**src/rtl/pipe_hazard_ctrl.sv**
```systemverilog
// Hazard and sequencing control for the 5-stage pipeline.
// Covers load-use stalls, branch/jump redirects and the data memory freeze with timeout.
module pipe_hazard_ctrl #(
  parameter int TIMEOUT = 16,
  parameter int CW      = 16
) (
  input  logic          clk,
  input  logic          rst,
  input  logic [4:0]    id_rs,
  input  logic [4:0]    id_rt,
  input  logic          id_uses_rt,
  input  logic          ex_memread,
  input  logic [4:0]    ex_rt,
  input  logic          mem_branch,
  input  logic          mem_zero,
  input  logic          mem_memop,
  input  logic          dmem_ready,
  input  logic          wb_jump,
  output logic          pc_write,
  output logic [1:0]    pc_sel,
  output logic          ifid_en,
  output logic          idex_en,
  output logic          exmem_en,
  output logic          memwb_en,
  output logic          ifid_flush,
  output logic          idex_flush,
  output logic          exmem_flush,
  output logic          memwb_flush,
  output logic          busy,
  output logic          wait_err,
  output logic [CW-1:0] stall_cnt,
  output logic [CW-1:0] flush_cnt
);

  localparam int WW = $clog2(TIMEOUT + 1);

  typedef enum logic {
    RUN,
    MEM_WAIT
  } state_t;

  state_t        state, state_nx;
  logic [WW-1:0] wcnt, wcnt_nx;
  logic          err_nx;
  logic          br_tk;
  logic          load_use;
  logic          rel;

  assign br_tk = mem_branch & mem_zero;

  assign load_use = ex_memread && (ex_rt != 5'd0) &&
                    ((ex_rt == id_rs) ||
                     (id_uses_rt && (ex_rt == id_rt)));

  assign rel = dmem_ready || (wcnt == WW'(TIMEOUT));

  assign busy = (state == MEM_WAIT);

  always_comb begin
    pc_write    = 1'b1;
    pc_sel      = 2'd0;
    ifid_en     = 1'b1;
    idex_en     = 1'b1;
    exmem_en    = 1'b1;
    memwb_en    = 1'b1;
    ifid_flush  = 1'b0;
    idex_flush  = 1'b0;
    exmem_flush = 1'b0;
    memwb_flush = 1'b0;
    state_nx    = state;
    wcnt_nx     = wcnt;
    err_nx      = wait_err;
    if (rst) begin
      pc_write    = 1'b0;
      ifid_en     = 1'b0;
      idex_en     = 1'b0;
      exmem_en    = 1'b0;
      memwb_en    = 1'b0;
      ifid_flush  = 1'b1;
      idex_flush  = 1'b1;
      exmem_flush = 1'b1;
      memwb_flush = 1'b1;
    end else if (wb_jump) begin
      // everything younger than WB is squashed, pending memop included
      pc_sel      = 2'd2;
      ifid_flush  = 1'b1;
      idex_flush  = 1'b1;
      exmem_flush = 1'b1;
      memwb_flush = 1'b1;
      state_nx    = RUN;
      wcnt_nx     = '0;
    end else if (br_tk) begin
      pc_sel      = 2'd1;
      ifid_flush  = 1'b1;
      idex_flush  = 1'b1;
      exmem_flush = 1'b1;
    end else if (state == RUN) begin
      if (mem_memop && !dmem_ready) begin
        pc_write = 1'b0;
        ifid_en  = 1'b0;
        idex_en  = 1'b0;
        exmem_en = 1'b0;
        memwb_en = 1'b0;
        state_nx = MEM_WAIT;
        wcnt_nx  = WW'(1);
      end else if (load_use) begin
        pc_write   = 1'b0;
        ifid_en    = 1'b0;
        idex_flush = 1'b1;
      end
    end else if (rel) begin
      state_nx = RUN;
      wcnt_nx  = '0;
      if (!dmem_ready)
        err_nx = 1'b1;
    end else begin
      pc_write = 1'b0;
      ifid_en  = 1'b0;
      idex_en  = 1'b0;
      exmem_en = 1'b0;
      memwb_en = 1'b0;
      wcnt_nx  = wcnt + 1'b1;
    end
  end

  always_ff @(posedge clk or posedge rst) begin
    if (rst) begin
      state     <= RUN;
      wcnt      <= '0;
      wait_err  <= 1'b0;
      stall_cnt <= '0;
      flush_cnt <= '0;
    end else begin
      state    <= state_nx;
      wcnt     <= wcnt_nx;
      wait_err <= err_nx;
      if (!pc_write && (stall_cnt != '1))
        stall_cnt <= stall_cnt + 1'b1;
      if ((pc_sel != 2'd0) && (flush_cnt != '1))
        flush_cnt <= flush_cnt + 1'b1;
    end
  end

endmodule
```
**config.mk**
```make
export PLATFORM = asap7
export DESIGN_NAME = pipe_hazard_ctrl
export DESIGN_NICKNAME = d
export VERILOG_FILES = /design/src/rtl/pipe_hazard_ctrl.sv
export SDC_FILE = /design/constraint.sdc
export NUM_CORES = 1
export LEC_CHECK = 0
export BUFFER_PORTS_ARGS = -buffer_cell BUFx2_ASAP7_75t_R
export CAP_MARGIN = 25
export CORE_MARGIN = 1
export CORE_UTILIZATION = 54
export CORNER = WC
export DETAILED_ROUTE_END_ITERATION = 12
export GPL_TIMING_DRIVEN = 0
export PLACE_DENSITY = 0.82
export RECOVER_POWER = 100
export SYNTH_ARGS = -nofsm -noshare
export SYNTH_HDL_FRONTEND = slang
export SYNTH_SLANG_ARGS = --single-unit
```
**constraint.sdc**
```tcl
# times in ps, capacitances in fF
create_clock -name clk -period 770 [get_ports clk]
set_clock_uncertainty 20 [all_clocks]
set_input_delay 154 -clock clk [delete_from_list [all_inputs] [get_ports clk]]
set_output_delay 154 -clock clk [all_outputs]
set_load 2 [all_outputs]
```
Word level (Yosys, flattened, before mapping)
Index checks and enable logic that the tools add are counted.
{ "totals": {"reg_bits": 39, "input_bits": 24, "output_inout_bits": 45, "word_cells": 71} }
{ "classes": {"add_sub_neg": 3, "n_eq_ne": 6, "muxes": 36, "bitwise": 5, "reduce_logical": 16} }
{ "op_table": {"columns": ["cell", "count"], "rows": [
  ["$add 16x1->16 const B", 2],
  ["$ne 16x16->1 const B", 2],
  ["$mux 1", 29],
  ["$mux 5", 5],
  ["$eq 5x5->1", 2],
  ["$logic_and 1x1->1", 6],
  ["$reduce_and 6->1", 1],
  ["$add 5x1->5 const B", 1],
  ["$eq 5x5->1 const B", 1],
  ["$reduce_bool 5->1", 1],
  ["$mux 2", 2],
  ["$not 1->1", 4],
  ["$reduce_and 3->1", 1],
  ["$reduce_bool 3->1", 1],
  ["$logic_not 1->1", 2],
  ["$logic_or 1x1->1", 2],
  ["$ne 2x2->1 const B", 1],
  ["$reduce_and 2->1", 1],
  ["$reduce_bool 2->1", 1],
  ["$and 1x1->1", 1]
]} }

Depth between registers and ports, before layout
Gate-level depths: netlist of the first run.
{ "logic_depth": {"word_depth": 12, "ltp_mapped": 8} }

Worst setup path before layout of the first run
OpenSTA, ideal clock, no wires.
{ "synth_timing": {"kind": "input-to-output", "start": "input port rst", "end": "output port pc_write", "arrival_time_ps": 556.3, "required_ps": 596.0, "path_slack_ps": 39.7, "path_stages": 5, "path_buffers": 3, "cell_sequence": "INVx1 -> OA211x2 -> BUFx3 -> BUFx4f -> BUFx2"} }
{ "synth_via": {"elab_chain_len": 1} }
{ "synth_lines": {"columns": ["element", "line", "rtl"], "rows": [
  ["start: declaration", "8", "input logic rst,"],
  ["$mux 1", null, null],
  ["end: declaration", "19", "output logic pc_write,"]
]} }
Every way passes these cells.

Worst setup path after layout of the first run
{ "layout_timing": {"start": "register state (netlist: busy)", "end": "output port pc_write"} }
{ "layout_via": {"elab_chain_len": 4} }
{ "layout_lines": {"columns": ["element", "line", "rtl"], "rows": [
  ["start: declaration", "42", "state_t state, state_nx;"],
  ["start signal: assignment", "134", "state <= state_nx;"],
  ["$mux 1", "97", "end else if (state == RUN) begin"],
  ["$mux 1", "92", "end else if (br_tk) begin"],
  ["$mux 1", "83", "end else if (wb_jump) begin"],
  ["$mux 1", "73", "if (rst) begin"]
]} }
Every way passes these cells.

==> flow_summary.yaml, run 1 <==
critical_path:
  setup.worst_path.start_class: "flip-flop"
  critPathSlowestCell: "DFFASRHQNx1_ASAP7_75t_R"
  minimum_setup_slack_among_reg_to_reg_paths_ps: 162
  worstSetupPathType: "flip-flop to primary output"
  timing.critical_path.slowest_cell_delay_ps: 125
  arrival_ps: 546
  timing.critical_path.cells: "INVx1 -> AND3x1 -> AO211x2 -> OA211x2 -> BUFx2 -> BUFx4f -> BUFx2 -> BUFx2"
  cp_max_fo: 11
  worstSetupEndpoint: "pc_write"
  cp-startpoint: "busy"
  required_ps: 596
  worstReg2RegEnd: "stall_cnt[1]"
  timing.critical_path.to_type: "primary output"
  timing.reg2reg.worst_path_depth: 7
  most_frequent_cell_on_the_critical_path: "BUFx2_ASAP7_75t_R"
  crit-reg2reg-launch: "stall_cnt[0]"
detailed_routing:
  drc_errors: 0
  drt-total-wl_um: 620
  drt-initial-drc-count: 48
  route.vias.total: 2474
  drt_pass1_iterations: 3
  m4_wirelength_um: 70
  m3_routed_length_um: 301
  detail_route.wirelength.m2_um: 209
  avgViaCountPerCell: 6.03
  routedWlPerCell_um: 1.51
  postRouteAntennaNets: 0
power_and_ir_drop:
  netsw_mw: 0.0664
  combPwrFrac_pct: 42.9
  p_seq_share_pct: 41.9
  ir_worst_vdd_v: 0.00112
  p_sw_share_pct: 36.3
  p_int_mw: 0.116
  p_leak_nw: 418
  power_per_cell_area_nw_per_um2: 4220
  power_frac_clock_pct: 15.2
yosys:
  synth_compound_gate_area_share_pct: 7.68
  synth_ff_type: "DFFASRHQNx1_ASAP7_75t_R"
  yosys-top-cells-count: "43 x INVx1_ASAP7_75t_R, 39 x DFFASRHQNx1_ASAP7_75t_R, 22 x XNOR2x2_ASAP7_75t_R, 19 x OR3x1_ASAP7_75t_R, 14 x OR4x1_ASAP7_75t_R"
  synthMostInstantiatedCell: "INVx1_ASAP7_75t_R"
  postSynth.asyncResetShare_pct: 100
  synth-xor-area-share_pct: 17.0
  synth.yosys.warnings: 1
  dominant_combinational_cell_family_by_area_after_synthesis: "simple AND/OR/NAND/NOR gates"
  synth_cell_type_count: 29
  syn-cell-area_um2: 34.4
  synthesis.instances: 236
  netlist_top_cells_area: "DFFASRHQNx1_ASAP7_75t_R 43%, XNOR2x2_ASAP7_75t_R 10%, INVx1_ASAP7_75t_R 5.5%"
  synth-seq-area-share_pct: 43.0
  synth_top_area_share_pct: 43.0
  avgSynthCellArea_um2: 0.146
  post_synth_and_or_nand_nor_area_fraction_pct: 24.2
  synthDominantAreaCellType: "DFFASRHQNx1_ASAP7_75t_R"
  post_synth_fa_ha_maj_area_fraction_pct: 0
  synth-seq-cells: 39
clocking:
  cts_hold_buf: 0
  worst_skew_pair.late_latency_ps: 80
  clockBufferDepth: 2
  number_of_buffers_created_by_cts: 5
  clock_tree.htree_level_count: 2
  cts_root_buf: "BUFx2_ASAP7_75t_R"
  cts.sinks: 39
  clock_tree_from_tritoncts: "done"
  clk_pin_slew_ps: 55
  cts-resized-gates: 0
  cts.repair_timing.setup_buffer_count: 0
global_routing:
  grt_first_pass_wirelength_um: 1020
  grt_use_total_pct: 7.88
  grt_pass1_vias: 2418
  grt_max_degree: 22
  grt_overflow_total: 0
finish:
  relative_area_change_from_synthesis_to_final_layout_pct: 26.3
  stdcell_area_um2: 43.4
  number_of_diodes_added_for_antenna_fixing: 0
  final_nets: 375
  drive_above_1_share_pct: 42.3
  fillers: 337
sta:
  tns_ps: 0
  timing_max_transition_violations_final: 0
  achievable-frequency_mhz: 1390
  final.min_clock_period_ps: 720
  max_slew_margin_pct: 60.9
  rsz_0062_raised_after_global_routing: "no"
  worst_pin_slew_ps: 125
  setup_viol: 0
  final_min_period_over_clock_period_pct: 93.5
  hold_viol: 0
floorplan:
  fp.dieArea_um2: 99.5
  core_region_area_um2: 62.2
  die_w_um: 9.98
  initial_core_util_pct: 55.3
  fp-row-count: 29
  num_io_pins: 69
  fp.dieH_um: 9.98
placement:
  place.detailed.hpwl_um: 523
  place.port_buffers: 68
  placed_area_um2: 43.1
  finalWeightedCongestion: 0.550
hold_path:
  worst_hold_path_type: "flip-flop to flip-flop"
outcome:
  outcome: "finished, final reports clean"
flow_run:
  drv.max_cap_violation_count: 0
==> cell usage in the layout (no fill, tap or decap), drive strengths merged <==
cell type | netlist | routed
OR4 | 14 | 14
NAND3 | 2 | 2
AND3 | 9 | 9
NOR2 | 6 | 6
OAI21 | 6 | 6
TIEHI | 1 | 39
XOR2 | 10 | 10
OA21 | 5 | 5
AO32 | 1 | 1
XNOR2 | 26 | 26
BUF | 10 | 87
AND5 | 2 | 2
AO21 | 7 | 7
DFFASRHQN | 39 | 39
OR2 | 9 | 9
OR3 | 19 | 19
INV | 43 | 44
AOI21 | 1 | 1
AO211 | 2 | 2
NAND2 | 5 | 5
NOR3 | 1 | 1
OA211 | 1 | 1
AND2 | 12 | 12
OR5 | 5 | 5
==> cell families (layout without fill, tap and decap cells) <==
family / Yosys count / count (layout)
AOI/OAI and AO/OA: 23 / 23
xor gates and xnor gates: 36 / 36
buffers and inverters: 53 / 131
DFF: 39 / 39
other: 1 / 39
and+or+nand+nor: 84 / 84
==> critical path, delay by kind of cell, from the launching register on <==
family	cells	cell delay [ps]
compound gates	2	83
buf+inv	5	201
flops	1	125
simple gates	1	57
==> stage by stage <==
step                      instances  utilization [%]  worst slack (ps)  power (mW)  hold WS [ps]
after global placement          400             68.6              -103       0.156          61.5
after floorplan                 274                -              39.7       0.133          57.6
after global routing            410             69.8              31.0       0.190          64.1
final                           410             69.8              49.9       0.183          60.7
after detailed placement        402             69.4              72.6       0.158          62.2
after CTS                       410             70.7              61.9       0.185          61.0
==> state kept, by name, summed over array words and instances (netlist names) <==
name	cells
busy	1
flush_cnt	16
stall_cnt	16
wait_err	1
wcnt	5
==> how the worst min path moves through the flow <==
stage             start        to  slack [ps]  depth (start not counted)
3_5_place_dp   wait_err  wait_err          62                          1
2_1_floorplan  wait_err  wait_err          58                          1
3_3_place_gp   wait_err  wait_err          62                          1
6_report       wait_err  wait_err          61                          1
4_1_cts        wait_err  wait_err          61                          1
5_1_grt        wait_err  wait_err          64                          1
==> power by group through the flow <==
stage	Sequential, mW	Clock (mW)	Combinational (mW)
floorplan	0.0761	0	0.0567
global placement	0.0778	0	0.0779
detailed placement	0.0780	0	0.0799
CTS	0.0767	0.0285	0.0800
global route	0.0779	0.0299	0.0825
finish	0.0768	0.0279	0.0785
==> routing by layer <==
metal,global-route usage [%],share of wire (%),vias up
M1,-,-,947
M2,15.5,34,1326
M3,16.3,49,157
M4,3.45,11,44
M5,3.34,6.1,0
M6,0,0,0
M7,0,0,-
==> cell type report <==
| class | count | area, um2 | area share (%) |
|---|---|---|---|
| clock inverter | 1 | 0.0875 | 0.202 |
| tap | 58 | 1.69 | 3.90 |
| timing repair buffer | 70 | 5.29 | 12.2 |
| buffer | 10 | 0.773 | 1.78 |
| clock buffer | 7 | 0.714 | 1.65 |
| inverter | 43 | 1.88 | 4.34 |
| tie | 39 | 1.71 | 3.93 |
| sequential | 39 | 14.8 | 34.1 |
| multi-input combinational | 143 | 16.4 | 37.9 |
Power figures use the tool's default switching activity.
==> inputs of run 2 (changes only) <==
--- a/constraint.sdc
+++ b/constraint.sdc
@@ -4,3 +4,3 @@
 set_input_delay 154 -clock clk [delete_from_list [all_inputs] [get_ports clk]]
 set_output_delay 154 -clock clk [all_outputs]
-set_load 2 [all_outputs]
+set_load 0.5 [all_outputs]
==> run 2 against run 1 <==
Non-clock buffer count stayed put. Flip-flop and latch count is the same. Worst hold slack barely moved. Sequential share of layout area is essentially flat. Global-route usage did not move. Critical path depth did not move. Clock power about the same. Critical path type unchanged. Wire length did not move. Critical endpoint unchanged. Register-to-register slack about the same. Via count down 0.36%. Setup slack got worse by 4.5 ps. Die area is the same.
==> flow_summary.yaml, run 2 (synthesis results as in run 1) <==
global_routing:
  grt_overflow_total: 0
  grtUsagem4_pct: 3.45
  grt_util_m3_pct: 16.3
  grt_max_degree: 22
  grt_use_total_pct: 7.88
  grt.busiest_layer: "M3"
  grt_pass1_vias: 2418
  m2_usage_pct: 15.5
  grt_first_pass_wirelength_um: 1020
placement:
  place.port_buffers: 68
  place.detailed.hpwl_um: 523
  finalWeightedCongestion: 0.550
  pre_cts_slack_ps: 77.5
critical_path:
  minimum_setup_slack_among_reg_to_reg_paths_ps: 161
  setup.worst_path.start_class: "flip-flop"
  worstReg2RegEnd: "stall_cnt[1]"
  timing.reg2reg.worst_path_depth: 7
  worstSetupPathType: "flip-flop to primary output"
  timing.critical_path.to_type: "primary output"
  arrival_ps: 551
  cp_max_fo: 11
  required_ps: 596
  crit-reg2reg-launch: "stall_cnt[0]"
detailed_routing:
  drc_errors: 0
  avgViaCountPerCell: 6.01
  drt-initial-drc-count: 44
  routedWlPerCell_um: 1.51
  postRouteAntennaNets: 0
  m3_routed_length_um: 300
  m4_wirelength_um: 71
  detail_route.wirelength.m2_um: 209
  drt-total-wl_um: 620
  drt_pass1_iterations: 3
  route.vias.total: 2465
sta:
  max_slew_margin_pct: 61.0
  timing_max_transition_violations_final: 0
  worst_pin_slew_ps: 125
  finalWorstSetupSlack_ps: 45.4
  setup_viol: 0
  achievable-frequency_mhz: 1380
  tns_ps: 0
  final_min_period_over_clock_period_pct: 94.1
  worst_slack_on_hold_paths_ps: 60.7
  rsz_0062_raised_after_global_routing: "no"
  hold_viol: 0
  final.min_clock_period_ps: 725
finish:
  drive_above_1_share_pct: 42.3
  final_nets: 375
  number_of_diodes_added_for_antenna_fixing: 0
  relative_area_change_from_synthesis_to_final_layout_pct: 26.2
  mostFrequentLayoutCells: "83 x BUFx2_ASAP7_75t_R, 43 x INVx1_ASAP7_75t_R, 39 x DFFASRHQNx1_ASAP7_75t_R, 39 x TIEHIx1_ASAP7_75t_R, 22 x XNOR2x2_ASAP7_75t_R"
  biggestRegsByFlops: "flush_cnt x16, stall_cnt x16, wcnt x5"
  layout.cells.most_common: "BUFx2_ASAP7_75t_R"
power_and_ir_drop:
  power_per_cell_area_nw_per_um2: 4010
  p_int_mw: 0.116
  p_leak_nw: 418
  p_sw_share_pct: 33.0
  p_seq_share_pct: 44.1
  ir_worst_vdd_v: 0.00106
  combPwrFrac_pct: 39.8
  total_power_after_layout_mw: 0.174
  power_frac_clock_pct: 16.1
  netsw_mw: 0.0575
hold_path:
  timing.hold.worst_endpoint: "wait_err"
  hp-start: "wait_err"
  worst_hold_path_type: "flip-flop to flip-flop"
  whs_path_depth: 1
floorplan:
  num_io_pins: 69
  fp.dieH_um: 9.98
  fp-row-count: 29
  fp.dieArea_um2: 99.5
  initial_core_util_pct: 55.3
  die_w_um: 9.98
  core_region_area_um2: 62.2
clocking:
  cts_hold_buf: 0
  clockBufferDepth: 2
  cts-resized-gates: 0
  cts.repair_timing.setup_buffer_count: 0
  worst_skew_pair.late_latency_ps: 80
  clock_tree.htree_level_count: 2
  clock_tree_from_tritoncts: "done"
  clk_pin_slew_ps: 55
  cts.sinks: 39
  cts_root_buf: "BUFx2_ASAP7_75t_R"
  number_of_buffers_created_by_cts: 5
flow_run:
  drv.max_cap_violation_count: 0
outcome:
  outcome: "finished, final reports clean"
==> run 2: changes by cell type in the layout (fill, tap and decap cells not counted) <==
cell	previous run	this run
BUFx4f_ASAP7_75t_R	1	0
BUFx3_ASAP7_75t_R	0	1
==> run 2: worst max-delay path by stage <==
stage | startpoint | endpoint
6_report | busy | pc_write
5_1_grt | busy | pc_write
2_1_floorplan | rst | pc_write
4_1_cts | busy | pc_write
3_5_place_dp | ex_rt[3] | pc_write
3_3_place_gp | rst | pc_write
==> run 2: area by class of cell <==
cell class | instances | area, um2
inverters | 43 | 1.88
clock buffers | 7 | 0.714
multi-input cells | 143 | 16.4
clock inverters | 1 | 0.0875
repair buffers | 70 | 5.29
tie cells | 39 | 1.71
fillers | 338 | 18.8
flip-flops and latches | 39 | 14.8
plain buffers | 10 | 0.744
well taps | 58 | 1.69
==> run 2: stage by stage <==
stage                     util, %  cells  instance area [um2]
after floorplan                 -    274                 36.0
after global placement       68.6    400                 42.7
after detailed placement     69.4    402                 43.1
after CTS                    70.7    410                 43.9
after global routing         69.7    410                 43.3
final                        69.7    410                 43.3
==> run 2: power groups by stage <==
| stage | sequential (mW) | combinational, mW | clock, mW |
|---|---|---|---|
| detailed placement | 0.0780 | 0.0706 | 0 |
| global route | 0.0779 | 0.0733 | 0.0299 |
| CTS | 0.0767 | 0.0708 | 0.0285 |
| global placement | 0.0778 | 0.0687 | 0 |
| finish | 0.0767 | 0.0693 | 0.0279 |
| floorplan | 0.0761 | 0.0477 | 0 |
==> run 2: worst max-delay path, cell delays in order, from the launching register on <==
cell	delay, ps
DFFASRHQNx1_ASAP7_75t_R	125
INVx1_ASAP7_75t_R	51
AND3x1_ASAP7_75t_R	57
AO211x2_ASAP7_75t_R	44
OA211x2_ASAP7_75t_R	39
BUFx3_ASAP7_75t_R	35
BUFx2_ASAP7_75t_R	56
BUFx2_ASAP7_75t_R	40
BUFx2_ASAP7_75t_R	24
==> run 2: per-layer routing <==
metal | part of all wire [%] | vias to the layer above
M4 | 11 | 44
M6 | 0 | 0
M7 | 0 | -
M3 | 48 | 162
M5 | 6.3 | 0
M2 | 34 | 1312
M1 | - | 947
==> inputs of run 3 (changes only) <==
Clock period 770 ps to 730 ps, I/O delays scaled along.
==> run 3 against run 2 <==
Clock-buffer cell count unchanged. Clock power increased by 6%. Highest routed layer unchanged. Worst hold slack about the same. Sequential share of layout area about the same. Combinational power increased by 5.5%. Via count increased by 0.41%.
==> flow_summary.yaml, run 3 (synthesis results as in run 1) <==
outcome:
  outcome: "finished, final reports clean"
finish:
  stdcell_area_um2: 43.4
  sequential_cell_area_um2: 14.8
  final_nets: 375
  layout.cells.most_common: "BUFx2_ASAP7_75t_R"
  drive_above_1_share_pct: 42.3
  fillers: 336
  mostFrequentLayoutCells: "82 x BUFx2_ASAP7_75t_R, 43 x INVx1_ASAP7_75t_R, 39 x DFFASRHQNx1_ASAP7_75t_R, 39 x TIEHIx1_ASAP7_75t_R, 22 x XNOR2x2_ASAP7_75t_R"
  relative_area_change_from_synthesis_to_final_layout_pct: 26.3
  number_of_diodes_added_for_antenna_fixing: 0
  combined_area_of_the_multi_input_logic_cells_um2: 16.4
  biggestRegsByFlops: "flush_cnt x16, stall_cnt x16, wcnt x5"
global_routing:
  grt_pass1_vias: 2418
  grt_overflow_total: 0
  grt_first_pass_wirelength_um: 1020
  grt_use_total_pct: 7.88
  grt_max_degree: 22
critical_path:
  crit-reg2reg-launch: "stall_cnt[0]"
  setup.worst_path.start_class: "flip-flop"
  worstSetupEndpoint: "pc_write"
  worstSetupPathType: "flip-flop to primary output"
  worstReg2RegEnd: "stall_cnt[1]"
  arrival_ps: 529
  minimum_setup_slack_among_reg_to_reg_paths_ps: 122
  required_ps: 564
  cp-startpoint: "busy"
  timing.reg2reg.worst_path_depth: 7
  cp_max_fo: 11
  timing.critical_path.to_type: "primary output"
sta:
  worst_slack_on_hold_paths_ps: 60.7
  tns_ps: 0
  hold_viol: 0
  rsz_0062_raised_after_global_routing: "no"
  achievable-frequency_mhz: 1440
  final.min_clock_period_ps: 695
  worst_pin_slew_ps: 125
  setup_viol: 0
  timing_max_transition_violations_final: 0
  final_min_period_over_clock_period_pct: 95.2
  max_slew_margin_pct: 60.9
flow_run:
  drv.max_cap_violation_count: 0
clocking:
  cts_root_buf: "BUFx2_ASAP7_75t_R"
  cts.sinks: 39
  clockBufferDepth: 2
  clock_tree.htree_level_count: 2
  clock_tree_from_tritoncts: "done"
  cts.repair_timing.setup_buffer_count: 0
  cts-resized-gates: 0
  worst_skew_pair.late_latency_ps: 80
  cts_hold_buf: 0
  clk_pin_slew_ps: 55
  number_of_buffers_created_by_cts: 5
power_and_ir_drop:
  power_frac_clock_pct: 16.1
  p_int_mw: 0.122
  p_sw_share_pct: 33.1
  ir_worst_vdd_v: 0.00112
  netsw_mw: 0.0607
  combPwrFrac_pct: 39.8
  power_per_cell_area_nw_per_um2: 4230
  p_leak_nw: 419
  p_seq_share_pct: 44.1
  total_power_after_layout_mw: 0.184
detailed_routing:
  route.vias.total: 2475
  drt-initial-drc-count: 48
  drt_pass1_iterations: 3
  routedWlPerCell_um: 1.51
  drc_errors: 0
  avgViaCountPerCell: 6.04
  drt-total-wl_um: 620
  postRouteAntennaNets: 0
floorplan:
  initial_core_util_pct: 55.3
  fp-row-count: 29
  fp.dieH_um: 9.98
  die_w_um: 9.98
  core_region_area_um2: 62.2
  num_io_pins: 69
  fp.dieArea_um2: 99.5
placement:
  finalWeightedCongestion: 0.550
  placed_area_um2: 43.1
  place.detailed.hpwl_um: 523
  place.port_buffers: 68
hold_path:
  worst_hold_path_type: "flip-flop to flip-flop"
[run 3: final cells by class]
type | count | area share [%]
inverter | 43 | 4.33
clock inverter | 1 | 0.202
timing repair buffer | 70 | 12.2
clock buffer | 7 | 1.65
sequential | 39 | 34.1
tap | 58 | 3.90
buffer | 10 | 1.81
multi-input combinational | 143 | 37.9
tie | 39 | 3.93
[run 3: worst min path at each step]
stage / from / endpoint / slack [ps] / cells past startpoint
2_1_floorplan: wait_err / wait_err / 58 / 1
3_3_place_gp: wait_err / wait_err / 62 / 1
3_5_place_dp: wait_err / wait_err / 62 / 1
4_1_cts: rst / flush_cnt[12] / 59 / 2
5_1_grt: wait_err / wait_err / 64 / 1
6_report: wait_err / wait_err / 61 / 1
[run 3: routing by layer]
layer  GRT usage [%]  vias to the layer above  wire (um)
M5              3.34                        0         38
M6                 0                        0          0
M3              16.3                      159        301
M1                 -                      947          -
M2              15.5                     1325        209
M4              3.45                       44         71
M7                 0                        -          0
[run 3: power groups by stage]
stage          Combinational, mW  Clock, mW  Sequential (mW)
2_1_floorplan             0.0503          0           0.0802
3_3_place_gp              0.0724          0           0.0820
3_5_place_dp              0.0745          0           0.0823
4_1_cts                   0.0746     0.0300           0.0809
5_1_grt                   0.0774     0.0315           0.0822
6_report                  0.0731     0.0295           0.0810
[run 3: per-stage QoR]
step	setup slack [ps]	std cells	utilization (%)
after floorplan	23.8	274	-
after detailed placement	53.5	402	69.4
final	35.0	410	69.8
after global routing	15.8	410	69.8
after global placement	-122	400	68.6
after CTS	35.5	410	70.7
[run 3: critical path, stage by stage (launching register included)]
cell and delay, ps:
DFFASRHQNx1_ASAP7_75t_R 125, INVx1_ASAP7_75t_R 51, AND3x1_ASAP7_75t_R 57, AO211x2_ASAP7_75t_R 44, OA211x2_ASAP7_75t_R 39, BUFx3_ASAP7_75t_R 36, BUFx4f_ASAP7_75t_R 42, BUFx2_ASAP7_75t_R 32
BUFx2_ASAP7_75t_R 24
